`src/rtl/thread_sched_pkg.sv`:
```
// Shared definitions for the two-thread barrel scheduler: widths, thread
// states and the opcode constants that decode uses to flag control flow.
package thread_sched_pkg;

   localparam int WORD_W      = 16;
   localparam int OPCODE_W    = 4;
   localparam int TID_W       = 1;
   localparam int NUM_THREADS = 2;

   typedef logic [WORD_W-1:0]   word_t;
   typedef logic [OPCODE_W-1:0] opcode_t;
   typedef logic [TID_W-1:0]    tid_t;

   // Per-thread execution state.
   typedef enum logic [1:0] {
      TS_RUN    = 2'b00,
      TS_WAIT   = 2'b01,
      TS_HALTED = 2'b10
   } thread_state_e;

   // Opcode map seen by decode. Control-flow opcodes park the issuing
   // thread in WAIT until the outcome is resolved.
   localparam opcode_t OP_NOP   = 4'h0;
   localparam opcode_t OP_ADD   = 4'h1;
   localparam opcode_t OP_SUB   = 4'h2;
   localparam opcode_t OP_AND   = 4'h3;
   localparam opcode_t OP_OR    = 4'h4;
   localparam opcode_t OP_XOR   = 4'h5;
   localparam opcode_t OP_LOAD  = 4'h6;
   localparam opcode_t OP_STORE = 4'h7;
   localparam opcode_t OP_JUMP  = 4'h8;
   localparam opcode_t OP_JUMPF = 4'h9;
   localparam opcode_t OP_JUMPT = 4'hA;
   localparam opcode_t OP_CALL  = 4'hB;
   localparam opcode_t OP_RET   = 4'hC;
   localparam opcode_t OP_SYS   = 4'hF;

   // True for opcodes after which decode must raise block_valid.
   function automatic logic is_ctrl_flow(input opcode_t op);
      return (op == OP_JUMP) || (op == OP_JUMPF) || (op == OP_JUMPT) ||
             (op == OP_CALL) || (op == OP_RET);
   endfunction

endpackage

```
`src/rtl/thread_sched_ctx.sv`:
```
// One thread's architectural context: program counter, run state, and the
// priority ordering of sys / resolve / block events aimed at this thread.
module thread_ctx
   import thread_sched_pkg::*;
#(
   parameter word_t PC_INIT = 16'h0000
) (
   input  logic          clk,
   input  logic          reset,
   input  logic          issue_en,
   input  logic          block,
   input  logic          resolve,
   input  logic          resolve_taken,
   input  word_t         resolve_pc,
   input  logic          sys,
   output word_t         pc,
   output thread_state_e state,
   output thread_state_e state_next
);

   word_t         pc_q, pc_d;
   thread_state_e state_q, state_d;

   // Next-state: sys beats resolve beats block; the highest-priority event
   // present is the only one considered, even if it is then ignored.
   always_comb begin
      state_d = state_q;
      pc_d    = pc_q;
      // Issue was decided on the pre-edge state, so the increment happens
      // first and a taken resolve below may overwrite it.
      if (issue_en) begin
         pc_d = pc_q + word_t'(1);
      end
      if (sys) begin
         state_d = TS_HALTED;
      end else if (resolve) begin
         if (state_q == TS_WAIT) begin
            state_d = TS_RUN;
            if (resolve_taken) begin
               pc_d = resolve_pc;
            end
         end
      end else if (block) begin
         if (state_q == TS_RUN) begin
            state_d = TS_WAIT;
         end
      end
   end

   // Context registers; reset restores the init PC and RUN.
   always_ff @(posedge clk or posedge reset) begin
      if (reset) begin
         pc_q    <= PC_INIT;
         state_q <= TS_RUN;
      end else begin
         pc_q    <= pc_d;
         state_q <= state_d;
      end
   end

   assign pc         = pc_q;
   assign state      = state_q;
   assign state_next = state_d;

endmodule

```
`src/rtl/thread_sched.sv`:
```
// Two-thread fine-grained barrel scheduler. A slot bit alternates between
// threads every unstalled cycle; a thread that is not RUN leaves a bubble
// in its slot rather than lending it to the other thread.
module thread_sched
   import thread_sched_pkg::*;
#(
   parameter logic [15:0] PC0_INIT = 16'h0000,
   parameter logic [15:0] PC1_INIT = 16'h0000
) (
   input  logic        clk,
   input  logic        reset,
   input  logic        stall,
   input  logic        block_valid,
   input  logic        block_tid,
   input  logic        resolve_valid,
   input  logic        resolve_tid,
   input  logic        resolve_taken,
   input  logic [15:0] resolve_pc,
   input  logic        sys_valid,
   input  logic        sys_tid,
   output logic        issue_valid,
   output logic        issue_tid,
   output logic [15:0] issue_pc,
   output logic        halt
);

   word_t         thr_pc         [NUM_THREADS];
   thread_state_e thr_state      [NUM_THREADS];
   thread_state_e thr_state_next [NUM_THREADS];
   logic [NUM_THREADS-1:0] issue_en;

   tid_t  slot_q, slot_d;
   logic  issue_valid_q, issue_valid_d;
   tid_t  issue_tid_q, issue_tid_d;
   word_t issue_pc_q, issue_pc_d;
   logic  halt_q, halt_d;

   genvar gi;
   generate
      for (gi = 0; gi < NUM_THREADS; gi++) begin : g_thr
         // A thread issues only when it owns the slot, the pipe accepts,
         // and its registered state is RUN.
         assign issue_en[gi] = !stall && (slot_q == tid_t'(gi)) &&
                               (thr_state[gi] == TS_RUN);

         thread_ctx #(
            .PC_INIT (gi == 0 ? PC0_INIT : PC1_INIT)
         ) u_ctx (
            .clk           (clk),
            .reset         (reset),
            .issue_en      (issue_en[gi]),
            .block         (block_valid && (block_tid == tid_t'(gi))),
            .resolve       (resolve_valid && (resolve_tid == tid_t'(gi))),
            .resolve_taken (resolve_taken),
            .resolve_pc    (resolve_pc),
            .sys           (sys_valid && (sys_tid == tid_t'(gi))),
            .pc            (thr_pc[gi]),
            .state         (thr_state[gi]),
            .state_next    (thr_state_next[gi])
         );
      end
   endgenerate

   // Slot rotation and issue selection; outputs hold tid/pc on bubbles.
   always_comb begin
      slot_d        = stall ? slot_q : ~slot_q;
      issue_valid_d = |issue_en;
      issue_tid_d   = issue_tid_q;
      issue_pc_d    = issue_pc_q;
      if (issue_valid_d) begin
         issue_tid_d = slot_q;
         issue_pc_d  = thr_pc[slot_q];
      end
      // Halt reflects the post-update state so it rises on the same edge
      // as the second sys.
      halt_d = (thr_state_next[0] == TS_HALTED) &&
               (thr_state_next[1] == TS_HALTED);
   end

   // Slot and registered issue/halt outputs.
   always_ff @(posedge clk or posedge reset) begin
      if (reset) begin
         slot_q        <= '0;
         issue_valid_q <= 1'b0;
         issue_tid_q   <= '0;
         issue_pc_q    <= '0;
         halt_q        <= 1'b0;
      end else begin
         slot_q        <= slot_d;
         issue_valid_q <= issue_valid_d;
         issue_tid_q   <= issue_tid_d;
         issue_pc_q    <= issue_pc_d;
         halt_q        <= halt_d;
      end
   end

   assign issue_valid = issue_valid_q;
   assign issue_tid   = issue_tid_q;
   assign issue_pc    = issue_pc_q;
   assign halt        = halt_q;

endmodule

```
`config.mk`:
```
export PLATFORM = ihp-sg13g2
export DESIGN_NAME = thread_sched
export DESIGN_NICKNAME = d
export VERILOG_FILES = /design/src/rtl/thread_sched_pkg.sv /design/src/rtl/thread_sched_ctx.sv /design/src/rtl/thread_sched.sv
export SDC_FILE = /design/constraint.sdc
export NUM_CORES = 1
export LEC_CHECK = 0
export BUFFER_PORTS_ARGS = -buffer_cell sg13g2_buf_2
export CAP_MARGIN = 20
export CORE_UTILIZATION = 57
export DETAILED_ROUTE_END_ITERATION = 10
export PLACE_DENSITY_LB_ADDON = 0.25
export SETUP_SLACK_MARGIN = 0.2
export SLEW_MARGIN = 15
export SYNTH_ARGS = -nofsm -noshare
export SYNTH_HDL_FRONTEND = slang
export SYNTH_SLANG_ARGS = --single-unit
```
`constraint.sdc`:
```
create_clock -name clk -period 3.7 [get_ports clk]
set_input_delay 0.37 -clock clk [delete_from_list [all_inputs] [get_ports clk]]
set_output_delay 0.37 -clock clk [all_outputs]
set_load 0.01 [all_outputs]
```
==> results of run 1 <==
==> flip-flops by register name, indices dropped and copies added, names as in the netlist <==
name / flops
halt: 1
issue_pc: 16
issue_valid: 1
issue_tid: 1
g_thr.u_ctx.state: 4
slot_q: 1
g_thr.u_ctx.pc: 32
==> worst paths after layout <==
kind | to | slack (ns) | cells past startpoint
worst max register to register | issue_pc[10] | 2.08 | 7
worst min-delay path | issue_pc[2] | 0.29 | 2
worst min register to register | issue_pc[2] | 0.29 | 2
worst max-delay path | issue_pc[10] | 2.08 | 7
max in group asynchronous | issue_pc[9] | 2.40 | 5
min in group asynchronous | g_thr[0].u_ctx.pc[14] | 0.50 | 2
==> metrics by stage <==
stage               std cells  area, um2  utilization
global placement          363       5650        0.655
CTS                       372       5780        0.670
floorplan                 307       5200            -
detailed placement        363       5650        0.655
global route              372       5780        0.670
finish                    372       5780        0.670
==> layout make-up <==
cell class / count / area, um2
Multi-Input combinational cell: 232 / 2290
Sequential cell: 56 / 2740
Inverter: 5 / 27.2
Clock buffer: 9 / 131
Fill cell: 448 / 2840
Timing Repair Buffer: 70 / 588
==> power by group through the flow <==
stage / logic, mW / registers, mW / clock network [mW]
2_1_floorplan: 0.107 / 0.974 / 0
3_3_place_gp: 0.177 / 0.973 / 0
3_5_place_dp: 0.182 / 0.974 / 0
4_1_cts: 0.183 / 0.963 / 0.215
5_1_grt: 0.203 / 0.971 / 0.234
6_report: 0.180 / 0.961 / 0.212
==> worst register-to-register path: cells and delay by family (launching register included) <==
| family | cells | stage delay (ns) |
|---|---|---|
| buf+inv | 4 | 0.56 |
| simple gates | 2 | 0.59 |
| compound gates | 1 | 0.11 |
| flops | 1 | 0.22 |
==> synth_stat cells, types with 3 or more instances <==
library cell	instances
nor2_1	10
nand4_1	7
nor4_2	3
nand2_1	58
a21oi_1	19
mux2_1	4
xor2_1	21
nor2b_1	17
xnor2_1	12
and2_1	5
nand3_1	13
dfrbpq_1	56
buf_1	10
nand2b_1	4
inv_1	5
o21ai_1	46
==> metal layers <==
layer | wire length [um] | share of wire | up-vias
Metal4 | 113 | 0.013 | 0
Metal2 | 4310 | 0.50 | 1000
Metal5 | 0 | 0 | -
Metal1 | - | - | 1213
Metal3 | 4240 | 0.49 | 27
==> logic make-up after synthesis <==
kind of cell	after synthesis
xor+xnor	33
simple gates	128
buf+inv	19
compound gates	67
mux	4
flops	56
==> results.txt, run 1 <==
----------------------------------------------------
[Place]
  Final HPWL from detailed placement ... 6910 um
  Total of buffers placed on input and output ports ... 44
  Worst setup slack after placement ... 1.99 ns
  Placer congestion estimate ... 0.503

[Status]
  Outcome ... finished clean

[Floorplanning]
  Top-level port count ... 45
  Core area ... 8620 um2
  Die boundary width ... 130 um
  Tap cells ... 0
  Starting density of the core ... 0.603
  Total Die Area ... 17000 um2
  Std cell rows ... 24
  Die boundary height ... 130 um

[Power and ir drop]
  Reported net switching power ... 0.262 mW
  Fraction of power consumed by combinational cells ... 0.133
  Power density over cell area ... 234 nW/um2
  Switching power share of the total ... 0.194
  Static power due to leakage ... 200 nW
  Fraction of power consumed by sequential logic ... 0.710
  Clock share of power ... 0.157
  Internal power contribution ... 1.09 mW
  Total power consumption of the routed design ... 1.35 mW
  Maximum ir drop on the vdd rail ... 2260 uV

[CTS]
  Cts repair resizes ... 0
  Maximum level of the CTS H-tree ... 3
  Post CTS Setup Buffer Count ... 0
  Clock tree from TritonCTS ... done
  Number of clock buffers inserted by TritonCTS ... 9
  Total of hold buffers inserted after clock tree synthesis ... 0
  Clock-pin slew reported for the worst setup and hold paths after clock tree synthesis ... 0.05 ns
  Worst-case clock buffer depth ... 2
  Worst skew pair latency ... 0.24 ns
  Number of clock sinks ... 56
  Clock root buffer ... buf_4

[Global routing]
  Fraction of Metal4 tracks used by global routing ... 0
  Via count of the first global-routing pass ... 2312
  Pin count of the biggest net entering global routing ... 9
  Routing usage on Metal2 ... 0.172
  Wire length of the first global-routing pass ... 13900 um
  Global routing usage summed across all routing layers ... 0.0717
  Most heavily used metal layer in global routing ... Metal2
  Metal3 usage in global routing ... 0.120
  GRT Residual Overflow ... 0
  Number of antenna violations at the first check in global routing ... 0

[Logic synthesis]
  Mux contribution to synthesized area ... 0.0140
  Area contributors post-synth ... dfrbpq_1, nand2_1, o21ai_1
  Portion of the post-synthesis area used by sequential elements ... 0.528
  Mapped Cells ... 307
  Post-Synthesis Net Count ... 333
  Share of the synthesized area in the top cell type ... 0.528
  Cell type with the largest total area after synthesis ... dfrbpq_1
  Unique masters post-synth ... 30
  Parity-gate share of the synthesized area counting xor and xnor cells ... 0.0922
  Main combinational cell family by area after synthesis ... simple AND/OR/NAND/NOR gates
  Simple-Gate Fraction of Synth Area ... 0.217
  Netlist area before placement ... 5200 um2
  Mean post-synth cell area ... 16.9 um2
  Main flop type after synthesis ... dfrbpq_1
  Number of storage elements in the synthesis netlist ... 56
  Ys Warns ... 1
  Compound-gate portion of the synthesized area ... 0.118

[Hold path]
  Hold crit path type ... reg -> reg
  Worst hold path startpoint ... issue_pc[2]

[Route]
  Detail-routed via count per cell ... 6.02
  Iter 0 DRT Violations ... 150
  Routed wire per std cell ... 23.3 um
  Number of iterations in the first detailed-routing pass ... 4
  Number of nets still failing antenna checks after routing ... 0
  Post-route DRC violation count ... 0
  DR vias ... 2240
  Post-Route WL ... 8670 um

[STA]
  Number of setup violations in the final report ... 0
  Transition at the pin with the smallest max-transition slack ... 0.417 ns
  Slew Limit Headroom ... 0.834
  Final setup skew ... 0.00933 ns
  Maximum operating frequency ... 619 MHz
  Portion of the clock cycle consumed by the worst path in the final layout ... 0.437
  RSZ-0062 raised after global routing ... no
  Pins over their fanout limit ... 0
  Final Hold Violating Endpoints ... 0
  Clock period minus final worst setup slack ... 1.62 ns
  Post-route worst hold slack ... 0.285 ns
  Total count of max-transition violations in the final report ... 0
  Smallest setup slack after layout ... 2.08 ns
  Total negative setup slack ... 0 ns

[Finish]
  Post-synthesis to final-layout area growth ... 11.2%
  Commonest non-fill, non-tap cell in the layout ... nand2_1
  Most frequent cells in the layout ... nand2_1, dfrbpq_1, o21ai_1, buf_2, buf_1
  Antenna diode instance count ... 0
  Fraction of layout instances using a drive strength above 1 ... 0.156
  Number of nets in the layout ... 400

[Setup path]
  Launch point of the worst reg-to-reg path ... slot_q
  Required time at the worst-slack endpoint ... 3.81 ns
  Category of the worst setup path capture point ... flop
  Crit-path max FO ... 8
  Worst path cell trace ... buf_1 -> nor4_1 -> nor2_1 -> buf_1 -> buf_1 -> buf_1 -> o21ai_1
  Type of the worst setup path ... reg -> reg
  Worst-path cell with the longest stage delay ... nor4_1
  Crit path arrival time ... 1.72 ns
  Cell family with most CP delay ... simple AND/OR/NAND/NOR gates
  Stage delay of the slowest cell on the critical path ... 0.39 ns
  Most used cell, CP ... buf_1
  Launch point of the worst path ... slot_q
  Count of buffer and inverter cells on the critical path ... 4
  Startpoint Class ... flop

[Job]
  Max_cap viols ... 0

----------------------------------------------------
Power figures use the tool's default switching activity.
==> run 2: changes to the inputs <==
- ABC_AREA: default -> 1
- CORE_UTILIZATION: 57 -> 51
- clock period: 3.7 -> 1.45 ns (I/O delays scaled with it)
==> run 2 against run 1 <==
The run now ends with setup timing unresolved. Synthesized cell count rose by 7.5%. Combinational power rose to 5.4 times the previous value. Worst setup slack got worse by 2.3 ns. Register-to-register slack got worse by 2.3 ns. Largest cell class unchanged.
==> results.txt, run 2 <==
----------------------------------------------------
[Status]
  Outcome ... finished with violations (was finished clean)
  Violations in the final reports ... setup timing

[Finish]
  Fillcell total ... 502 (was 448)
  Number of nets in the layout ... 482 (was 400)
  Fraction of layout instances using a drive strength above 1 ... 0.236 (was 0.156)
  Commonest non-fill, non-tap cell in the layout ... buf_1 (was nand2_1)
  Post-synthesis to final-layout area growth ... 25.2% (was 11.2%)
  Total non-filler cell area in the finished layout ... 6420 um2 (was 5780 um2)
  Antenna diode instance count ... 0 (unchanged)
  Fraction of the core area covered by cells at the end of the flow ... 0.655 (was 0.670)
  Final standard cell count with taps included and fillers excluded ... 454 (was 372)
  Most frequent cells in the layout ... buf_1, dfrbpq_1, buf_2, inv_1, o21ai_1 (was nand2_1, dfrbpq_1, o21ai_1, buf_2, buf_1)
  Number of flip-flops under the largest register name ... 32 (unchanged)

[Place]
  Placed cell count ... 412 (was 363)
  Cell area after placement ... 5820 um2 (was 5650 um2)
  Placer congestion estimate ... 0.469 (was 0.503)
  Final HPWL from detailed placement ... 7290 um (was 6910 um)
  Total of buffers placed on input and output ports ... 44 (unchanged)

[Logic synthesis]
  Cell type with the largest total area after synthesis ... dfrbpq_1 (unchanged)
  Main flop type after synthesis ... dfrbpq_1 (unchanged)
  Area contributors post-synth ... dfrbpq_1, o21ai_1, nand2_1 (was dfrbpq_1, nand2_1, o21ai_1)
  Mean post-synth cell area ... 15.5 um2 (was 16.9 um2)
  Parity-gate share of the synthesized area counting xor and xnor cells ... 0.00849 (was 0.0922)
  Unique masters post-synth ... 22 (was 30)
  Main combinational cell family by area after synthesis ... simple AND/OR/NAND/NOR gates (unchanged)
  Mapped Cells ... 330 (was 307)
  Number of storage elements in the synthesis netlist ... 56 (unchanged)
  Portion of the post-synthesis area used by sequential elements ... 0.535 (was 0.528)
  Most frequent cell after synthesis ... inv_1 (was nand2_1)
  Simple-Gate Fraction of Synth Area ... 0.228 (was 0.217)
  Ys Warns ... 1 (unchanged)
  Share of the synthesized area in the top cell type ... 0.535 (was 0.528)
  Post-Synthesis Net Count ... 356 (was 333)
  Mux contribution to synthesized area ... 0.0530 (was 0.0140)
  Compound-gate portion of the synthesized area ... 0.0912 (was 0.118)
  Netlist area before placement ... 5130 um2 (was 5200 um2)
  Most frequent cells after synthesis ... inv_1, dfrbpq_1, nand2_1, o21ai_1, nand3_1 (was nand2_1, dfrbpq_1, o21ai_1, xor2_1, a21oi_1)

[Setup path]
  Stage delay of the slowest cell on the critical path ... 0.21 ns (was 0.39 ns)
  Required time at the worst-slack endpoint ... 1.58 ns (was 3.81 ns)
  Crit-path max FO ... 4 (was 8)
  R2R depth ... 13 (was 7)
  Worst path cell trace ... buf_8 -> inv_4 -> nor2_2 -> nand3_1 -> nor3_2 -> nand4_1 -> nor3_2 -> nand4_1 -> nor3_2 -> nand3_1 -> buf_1 -> nand3_1 -> o21ai_1 (was buf_1 -> nor4_1 -> nor2_1 -> buf_1 -> buf_1 -> buf_1 -> o21ai_1)
  Terminus of the critical flop-to-flop path ... g_thr[1].u_ctx.pc[14] (was issue_pc[10])
  Crit path arrival time ... 1.80 ns (was 1.72 ns)
  Startpoint Class ... flop (unchanged)
  Category of the worst setup path capture point ... flop (unchanged)
  Type of the worst setup path ... reg -> reg (unchanged)
  Worst-path cell with the longest stage delay ... dfrbpq_2 (was nor4_1)
  Launch point of the worst reg-to-reg path ... slot_q (unchanged)
  Worst-case register-to-register setup slack ... -0.22 ns (was 2.08 ns)

[Route]
  Post-route DRC violation count ... 0 (unchanged)
  Routed wire per std cell ... 21.5 um (was 23.3 um)
  Iter 0 DRT Violations ... 151 (was 150)
  Number of iterations in the first detailed-routing pass ... 4 (unchanged)
  DR vias ... 2568 (was 2240)
  Post-Route WL ... 9780 um (was 8670 um)
  Number of nets still failing antenna checks after routing ... 0 (unchanged)
  Detail-routed via count per cell ... 5.66 (was 6.02)

[STA]
  RSZ-0062 raised after global routing ... yes (was no)
  Pins over their fanout limit ... 0 (unchanged)
  Transition at the pin with the smallest max-transition slack ... 0.214 ns (was 0.417 ns)
  Final setup skew ... 0.00846 ns (was 0.00933 ns)
  Portion of the clock cycle consumed by the worst path in the final layout ... 1.15 (was 0.437)
  Maximum operating frequency ... 598 MHz (was 619 MHz)
  Final Hold Violating Endpoints ... 0 (unchanged)
  Total count of max-transition violations in the final report ... 0 (unchanged)
  Total negative setup slack ... -4.00 ns (was 0 ns)
  Number of setup violations in the final report ... 30 (was 0)
  Clock period minus final worst setup slack ... 1.67 ns (was 1.62 ns)
  Slew Limit Headroom ... 0.915 (was 0.834)
  Smallest setup slack after layout ... -0.222 ns (was 2.08 ns)

[Global routing]
  Fraction of Metal4 tracks used by global routing ... 0 (unchanged)
  GRT Residual Overflow ... 0 (unchanged)
  Metal3 usage in global routing ... 0.112 (was 0.120)
  Number of antenna violations at the first check in global routing ... 0 (unchanged)
  Pin count of the biggest net entering global routing ... 9 (unchanged)
  Global routing usage summed across all routing layers ... 0.0742 (was 0.0717)
  Most heavily used metal layer in global routing ... Metal2 (unchanged)
  Via count of the first global-routing pass ... 2470 (was 2312)
  Routing usage on Metal2 ... 0.195 (was 0.172)
  Wire length of the first global-routing pass ... 15100 um (was 13900 um)

[CTS]
  Number of clock sinks ... 56 (unchanged)
  Clock tree from TritonCTS ... done (unchanged)
  Clock root buffer ... buf_4 (unchanged)
  Worst skew pair latency ... 0.24 ns (about the same)
  Total of hold buffers inserted after clock tree synthesis ... 0 (unchanged)
  Number of clock buffers inserted by TritonCTS ... 9 (unchanged)
  Maximum level of the CTS H-tree ... 3 (unchanged)
  Clock-pin slew reported for the worst setup and hold paths after clock tree synthesis ... 0.05 ns (about the same)
  Worst-case clock buffer depth ... 2 (unchanged)

[Hold path]
  Endpoint of the worst hold-timing path ... g_thr[0].u_ctx.pc[15] (was issue_pc[2])
  Hold crit path type ... in -> reg (was reg -> reg)
  Depth of the worst hold-timing path ... 3 (was 2)
  Worst hold path startpoint ... resolve_pc[15] (was issue_pc[2])

[Floorplanning]
  Starting density of the core ... 0.523 (was 0.603)
  Die boundary width ... 135 um (was 130 um)
  Tap cells ... 0 (unchanged)
  Core area ... 9810 um2 (was 8620 um2)
  Die boundary height ... 135 um (was 130 um)
  Std cell rows ... 26 (was 24)
  Total Die Area ... 18300 um2 (was 17000 um2)
  Top-level port count ... 45 (unchanged)

[Power and ir drop]
  Maximum ir drop on the vdd rail ... 7650 uV (was 2260 uV)
  Static power due to leakage ... 251 nW (was 200 nW)
  Power density over cell area ... 656 nW/um2 (was 234 nW/um2)
  Total power consumption of the routed design ... 4.22 mW (was 1.35 mW)

[Job]
  Max_cap viols ... 0 (unchanged)

----------------------------------------------------
==> run 2: what timing repair did <==
action / in CTS / in global routing
setup buffers: 22 / 11
gates resized for setup: 25 / 17
setup endpoints to repair: 22 / 44
pin swaps: 11 / 5
==> run 2: metal layers <==
metal   vias to the layer above  wire length [um]
Metal1                     1365                 -
Metal2                     1135              5490
Metal3                       68              3950
Metal4                        0               337
Metal5                        -                 0
==> run 2: cell families (layout without fill, tap and decap cells) <==
group,after synthesis,count (layout)
compound gates,51,51
buf+inv,71,195
simple gates,134,134
mux,15,15
flops,56,56
xor+xnor,3,3
==> run 2: through the flow <==
step                      setup WS, ns  hold WS [ns]
final                           -0.222        0.0767
after global routing            -0.397        0.0544
after CTS                       -0.152        0.0680
after detailed placement        -0.172         0.293
after global placement         -0.0732         0.291
after floorplan                 -0.118         0.222
==> run 2: worst max path at each step <==
stage,from,endpoint,slack [ns],depth (start not counted)
4_1_cts,slot_q,g_thr[1].u_ctx.pc[15],-0.15,13
3_3_place_gp,stall,g_thr[1].u_ctx.pc[15],-0.07,13
5_1_grt,slot_q,g_thr[1].u_ctx.pc[14],-0.40,13
2_1_floorplan,slot_q,g_thr[1].u_ctx.pc[15],-0.12,13
6_report,slot_q,g_thr[1].u_ctx.pc[14],-0.22,13
3_5_place_dp,slot_q,g_thr[1].u_ctx.pc[15],-0.17,13
==> run 2: layout make-up <==
class | instances | area, um2 | area share
inverters | 59 | 339 | 0.0528
flip-flops and latches | 56 | 2750 | 0.427
clock buffers | 9 | 131 | 0.0203
multi-input cells | 203 | 2030 | 0.316
repair buffers | 127 | 1180 | 0.184
==> run 2: report_power, final <==
part	internal (mW)	switching, mW
sequential	2.56	0.145
clock	0.229	0.317
combinational	0.470	0.496
total	3.26	0.958
==> run 2: worst max-delay path: cells and delay by family (launching register included) <==
| kind | cells | cell delay [ns] |
|---|---|---|
| buffers and inverters | 3 | 0.20 |
| and+or+nand+nor | 9 | 1.10 |
| DFF | 1 | 0.21 |
| AOI/OAI and AO/OA | 1 | 0.05 |
==> run 3: changes to the inputs <==
- CORE_UTILIZATION: 51 -> 52
- SYNTH_HIERARCHICAL: default -> 1
==> run 3 against run 2 <==
The flow still finishes with violations (setup timing). Largest cell class unchanged. Combinational power shrank 43%. Worst setup slack improved by 0.011 ns. Largest power group unchanged. First-iteration DRC count rose by 13%. Sequential power decreased by 11%. Non-clock buffer count grew 6. Core utilization rose by 3.0 points. Wire length up 10%.
==> results.txt, run 3 <==
----------------------------------------------------
[Status]
  Outcome ... finished with violations (unchanged)
  Violations in the final reports ... setup timing (unchanged)

[Finish]
  Most frequent cells in the layout ... buf_1, buf_2, dfrbpq_1, inv_1, nand2_1 (was buf_1, dfrbpq_1, buf_2, inv_1, o21ai_1)
  Commonest non-fill, non-tap cell in the layout ... buf_1 (unchanged)
  Fraction of layout instances using a drive strength above 1 ... 0.291 (was 0.236)
  Post-synthesis to final-layout area growth ... 26.2% (was 25.2%)
  Number of nets in the layout ... 526 (was 482)
  Antenna diode instance count ... 0 (unchanged)
  Fillcell total ... 483 (was 502)
  Final standard cell count with taps included and fillers excluded ... 498 (was 454)
  Number of flip-flops under the largest register name ... 32 (unchanged)

[Hold path]
  Hold crit path type ... in -> reg (unchanged)

[Global routing]
  Wire length of the first global-routing pass ... 16800 um (was 15100 um)
  GRT Residual Overflow ... 0 (unchanged)
  Number of antenna violations at the first check in global routing ... 0 (unchanged)
  Via count of the first global-routing pass ... 2740 (was 2470)
  Global routing usage summed across all routing layers ... 0.0780 (was 0.0742)
  Pin count of the biggest net entering global routing ... 9 (unchanged)

[STA]
  Clock period minus final worst setup slack ... 1.66 ns (was 1.67 ns)
  Portion of the clock cycle consumed by the worst path in the final layout ... 1.15 (about the same)
  Slew Limit Headroom ... 0.897 (was 0.915)
  Final Hold Violating Endpoints ... 0 (unchanged)
  Smallest setup slack after layout ... -0.211 ns (was -0.222 ns)
  Transition at the pin with the smallest max-transition slack ... 0.258 ns (was 0.214 ns)
  Maximum operating frequency ... 602 MHz (was 598 MHz)
  RSZ-0062 raised after global routing ... yes (unchanged)
  Final setup skew ... 0.00561 ns (was 0.00846 ns)
  Pins over their fanout limit ... 0 (unchanged)
  Number of setup violations in the final report ... 19 (was 30)
  Total count of max-transition violations in the final report ... 0 (unchanged)

[Job]
  Max_cap viols ... 0 (unchanged)

[CTS]
  Worst-case clock buffer depth ... 2 (unchanged)
  Total of hold buffers inserted after clock tree synthesis ... 0 (unchanged)
  Number of clock sinks ... 56 (unchanged)
  Clock root buffer ... buf_4 (unchanged)
  Number of clock buffers inserted by TritonCTS ... 9 (unchanged)
  Clock-pin slew reported for the worst setup and hold paths after clock tree synthesis ... 0.05 ns (about the same)
  Worst skew pair latency ... 0.23 ns (was 0.24 ns)
  Maximum level of the CTS H-tree ... 3 (unchanged)
  Clock tree from TritonCTS ... done (unchanged)

[Logic synthesis]
  Unique masters post-synth ... 24 (was 22)
  Cell type with the largest total area after synthesis ... dfrbpq_1 (unchanged)
  Mean post-synth cell area ... 14.7 um2 (was 15.5 um2)
  Mapped Cells ... 367 (was 330)
  Ys Warns ... 5 (was 1)
  Most frequent cell after synthesis ... nand2_1 (was inv_1)
  Number of storage elements in the synthesis netlist ... 56 (unchanged)
  Main flop type after synthesis ... dfrbpq_1 (unchanged)
  Netlist area before placement ... 5400 um2 (was 5130 um2)
  Area contributors post-synth ... dfrbpq_1, nand2_1, inv_1 (was dfrbpq_1, o21ai_1, nand2_1)
  Most frequent cells after synthesis ... nand2_1, inv_1, dfrbpq_1, o21ai_1, nand3_1 (was inv_1, dfrbpq_1, nand2_1, o21ai_1, nand3_1)
  Portion of the post-synthesis area used by sequential elements ... 0.508 (was 0.535)
  Share of the synthesized area in the top cell type ... 0.508 (was 0.535)
  Post-Synthesis Net Count ... 393 (was 356)

[Setup path]
  Crit-path max FO ... 4 (unchanged)
  Crit path arrival time ... 1.77 ns (was 1.80 ns)
  Required time at the worst-slack endpoint ... 1.56 ns (was 1.58 ns)
  Category of the worst setup path capture point ... flop (unchanged)
  Count of buffer and inverter cells on the critical path ... 3 (unchanged)
  Worst-path cell with the longest stage delay ... dfrbpq_2 (unchanged)
  Cell family with most CP delay ... simple AND/OR/NAND/NOR gates (unchanged)
  Stage delay of the slowest cell on the critical path ... 0.21 ns (about the same)
  Startpoint Class ... flop (unchanged)
  Type of the worst setup path ... reg -> reg (unchanged)
  Worst path cell trace ... nor2_2 -> nand2_2 -> inv_4 -> nand2_2 -> nor3_2 -> nand4_1 -> nor3_2 -> nand4_1 -> buf_1 -> nor3_2 -> buf_2 -> xnor2_1 -> a21oi_1 (was buf_8 -> inv_4 -> nor2_2 -> nand3_1 -> nor3_2 -> nand4_1 -> nor3_2 -> nand4_1 -> nor3_2 -> nand3_1 -> buf_1 -> nand3_1 -> o21ai_1)
  Most used cell, CP ... nor3_2

[Floorplanning]
  Total Die Area ... 18700 um2 (was 18300 um2)
  Core area ... 9950 um2 (was 9810 um2)
  Die boundary width ... 137 um (was 135 um)
  Std cell rows ... 26 (unchanged)
  Tap cells ... 0 (unchanged)
  Die boundary height ... 137 um (was 135 um)
  Top-level port count ... 45 (unchanged)
  Starting density of the core ... 0.543 (was 0.523)

[Route]
  Number of nets still failing antenna checks after routing ... 0 (unchanged)
  Routed wire per std cell ... 21.6 um (was 21.5 um)
  Post-route DRC violation count ... 0 (unchanged)
  Post-Route WL ... 10800 um (was 9780 um)
  Number of iterations in the first detailed-routing pass ... 4 (unchanged)
  DR vias ... 2730 (was 2568)
  Iter 0 DRT Violations ... 170 (was 151)
  Detail-routed via count per cell ... 5.48 (was 5.66)

[Place]
  Placer congestion estimate ... 0.461 (was 0.469)
  Final HPWL from detailed placement ... 8120 um (was 7290 um)
  Placed cell count ... 452 (was 412)
  Total of buffers placed on input and output ports ... 44 (unchanged)
  Worst setup slack after placement ... -0.140 ns (was -0.172 ns)

[Power and ir drop]
  Total power consumption of the routed design ... 3.48 mW (was 4.22 mW)
  Power density over cell area ... 511 nW/um2 (was 656 nW/um2)
  Static power due to leakage ... 241 nW (was 251 nW)
  Maximum ir drop on the vdd rail ... 6250 uV (was 7650 uV)

----------------------------------------------------
-- run 3: cell count changes after synthesis, moves of 7 or more --
| cell | before | now |
|---|---|---|
| nand2_1 | 49 | 67 |
| nor2b_1 | 1 | 9 |
| mux2_1 | 15 | 0 |
| a21o_1 | 0 | 7 |
| a21oi_1 | 5 | 14 |
| o21ai_1 | 45 | 32 |
| nand2_2 | 0 | 14 |
-- run 3: worst register-to-register path, stage by stage, from the launching register on --
cell	delay, ns
dfrbpq_2	0.21
nor2_2	0.06
nand2_2	0.07
inv_4	0.03
nand2_2	0.05
nor3_2	0.11
nand4_1	0.16
nor3_2	0.14
nand4_1	0.17
buf_1	0.12
nor3_2	0.12
buf_2	0.13
xnor2_1	0.09
a21oi_1	0.07
-- run 3: metal layers --
metal   vias up  GRT usage  wire length, um
Metal4        2          0              393
Metal3       69      0.118             4370
Metal5        -          0               23
Metal2     1191      0.204             5980
Metal1     1468          -                -
-- run 3: worst paths after layout --
check	startpoint	end	slack (ns)	cells past startpoint
min in group asynchronous	reset	g_thr[1].u_ctx/pc[11]	0.25	2
max in group asynchronous	reset	g_thr[0].u_ctx/pc[3]	0.84	3
hold reg to reg	issue_pc[1]	issue_pc[1]	0.30	2
hold / removal	resolve_pc[6]	g_thr[0].u_ctx/pc[6]	0.08	3
setup reg to reg	slot_q	g_thr[0].u_ctx/pc[13]	-0.21	13
setup / recovery	slot_q	g_thr[0].u_ctx/pc[13]	-0.21	13
-- run 3: area by class of cell --
| cell class | count | area (um2) | area share |
|---|---|---|---|
| clock buffer | 9 | 131 | 0.0192 |
| inverter | 61 | 365 | 0.0535 |
| multi-input combinational | 239 | 2340 | 0.343 |
| sequential | 56 | 2750 | 0.403 |
| timing repair buffer | 133 | 1240 | 0.182 |
-- run 3: per-stage QoR --
| stage | util | TNS (ns) | area, um2 | hold slack (ns) |
|---|---|---|---|---|
| 2_1_floorplan | - | -2.22 | 5440 | 0.222 |
| 3_3_place_gp | 0.610 | -0.225 | 6070 | 0.293 |
| 3_5_place_dp | 0.610 | -0.828 | 6070 | 0.292 |
| 4_1_cts | 0.658 | -0.821 | 6550 | 0.0718 |
| 5_1_grt | 0.685 | -4.61 | 6820 | 0.0659 |
| 6_report | 0.685 | -1.70 | 6820 | 0.0810 |
-- run 3: logic make-up after synthesis --
group / count (synthesis) / share of synthesized area
AND/OR/NAND/NOR: 175 / 0.282
buffers and inverters: 72 / 0.0867
XOR/XNOR: 11 / 0.0296
flip-flops: 56 / 0.508
AO/OA/AOI/OAI: 53 / 0.0937
-- run 3: power by group --
group | total (mW) | internal, mW | switching (mW)
logic | 0.553 | 0.244 | 0.309
registers | 2.39 | 2.31 | 0.0833
clock network | 0.538 | 0.229 | 0.309
-- run 3: what timing repair did --
action                     in CTS  in global routing
resized for setup              40                 34
cloned                          0                  0
pin swaps                       6                  8
setup buffers                  24                 13
setup endpoints to repair      16                 41
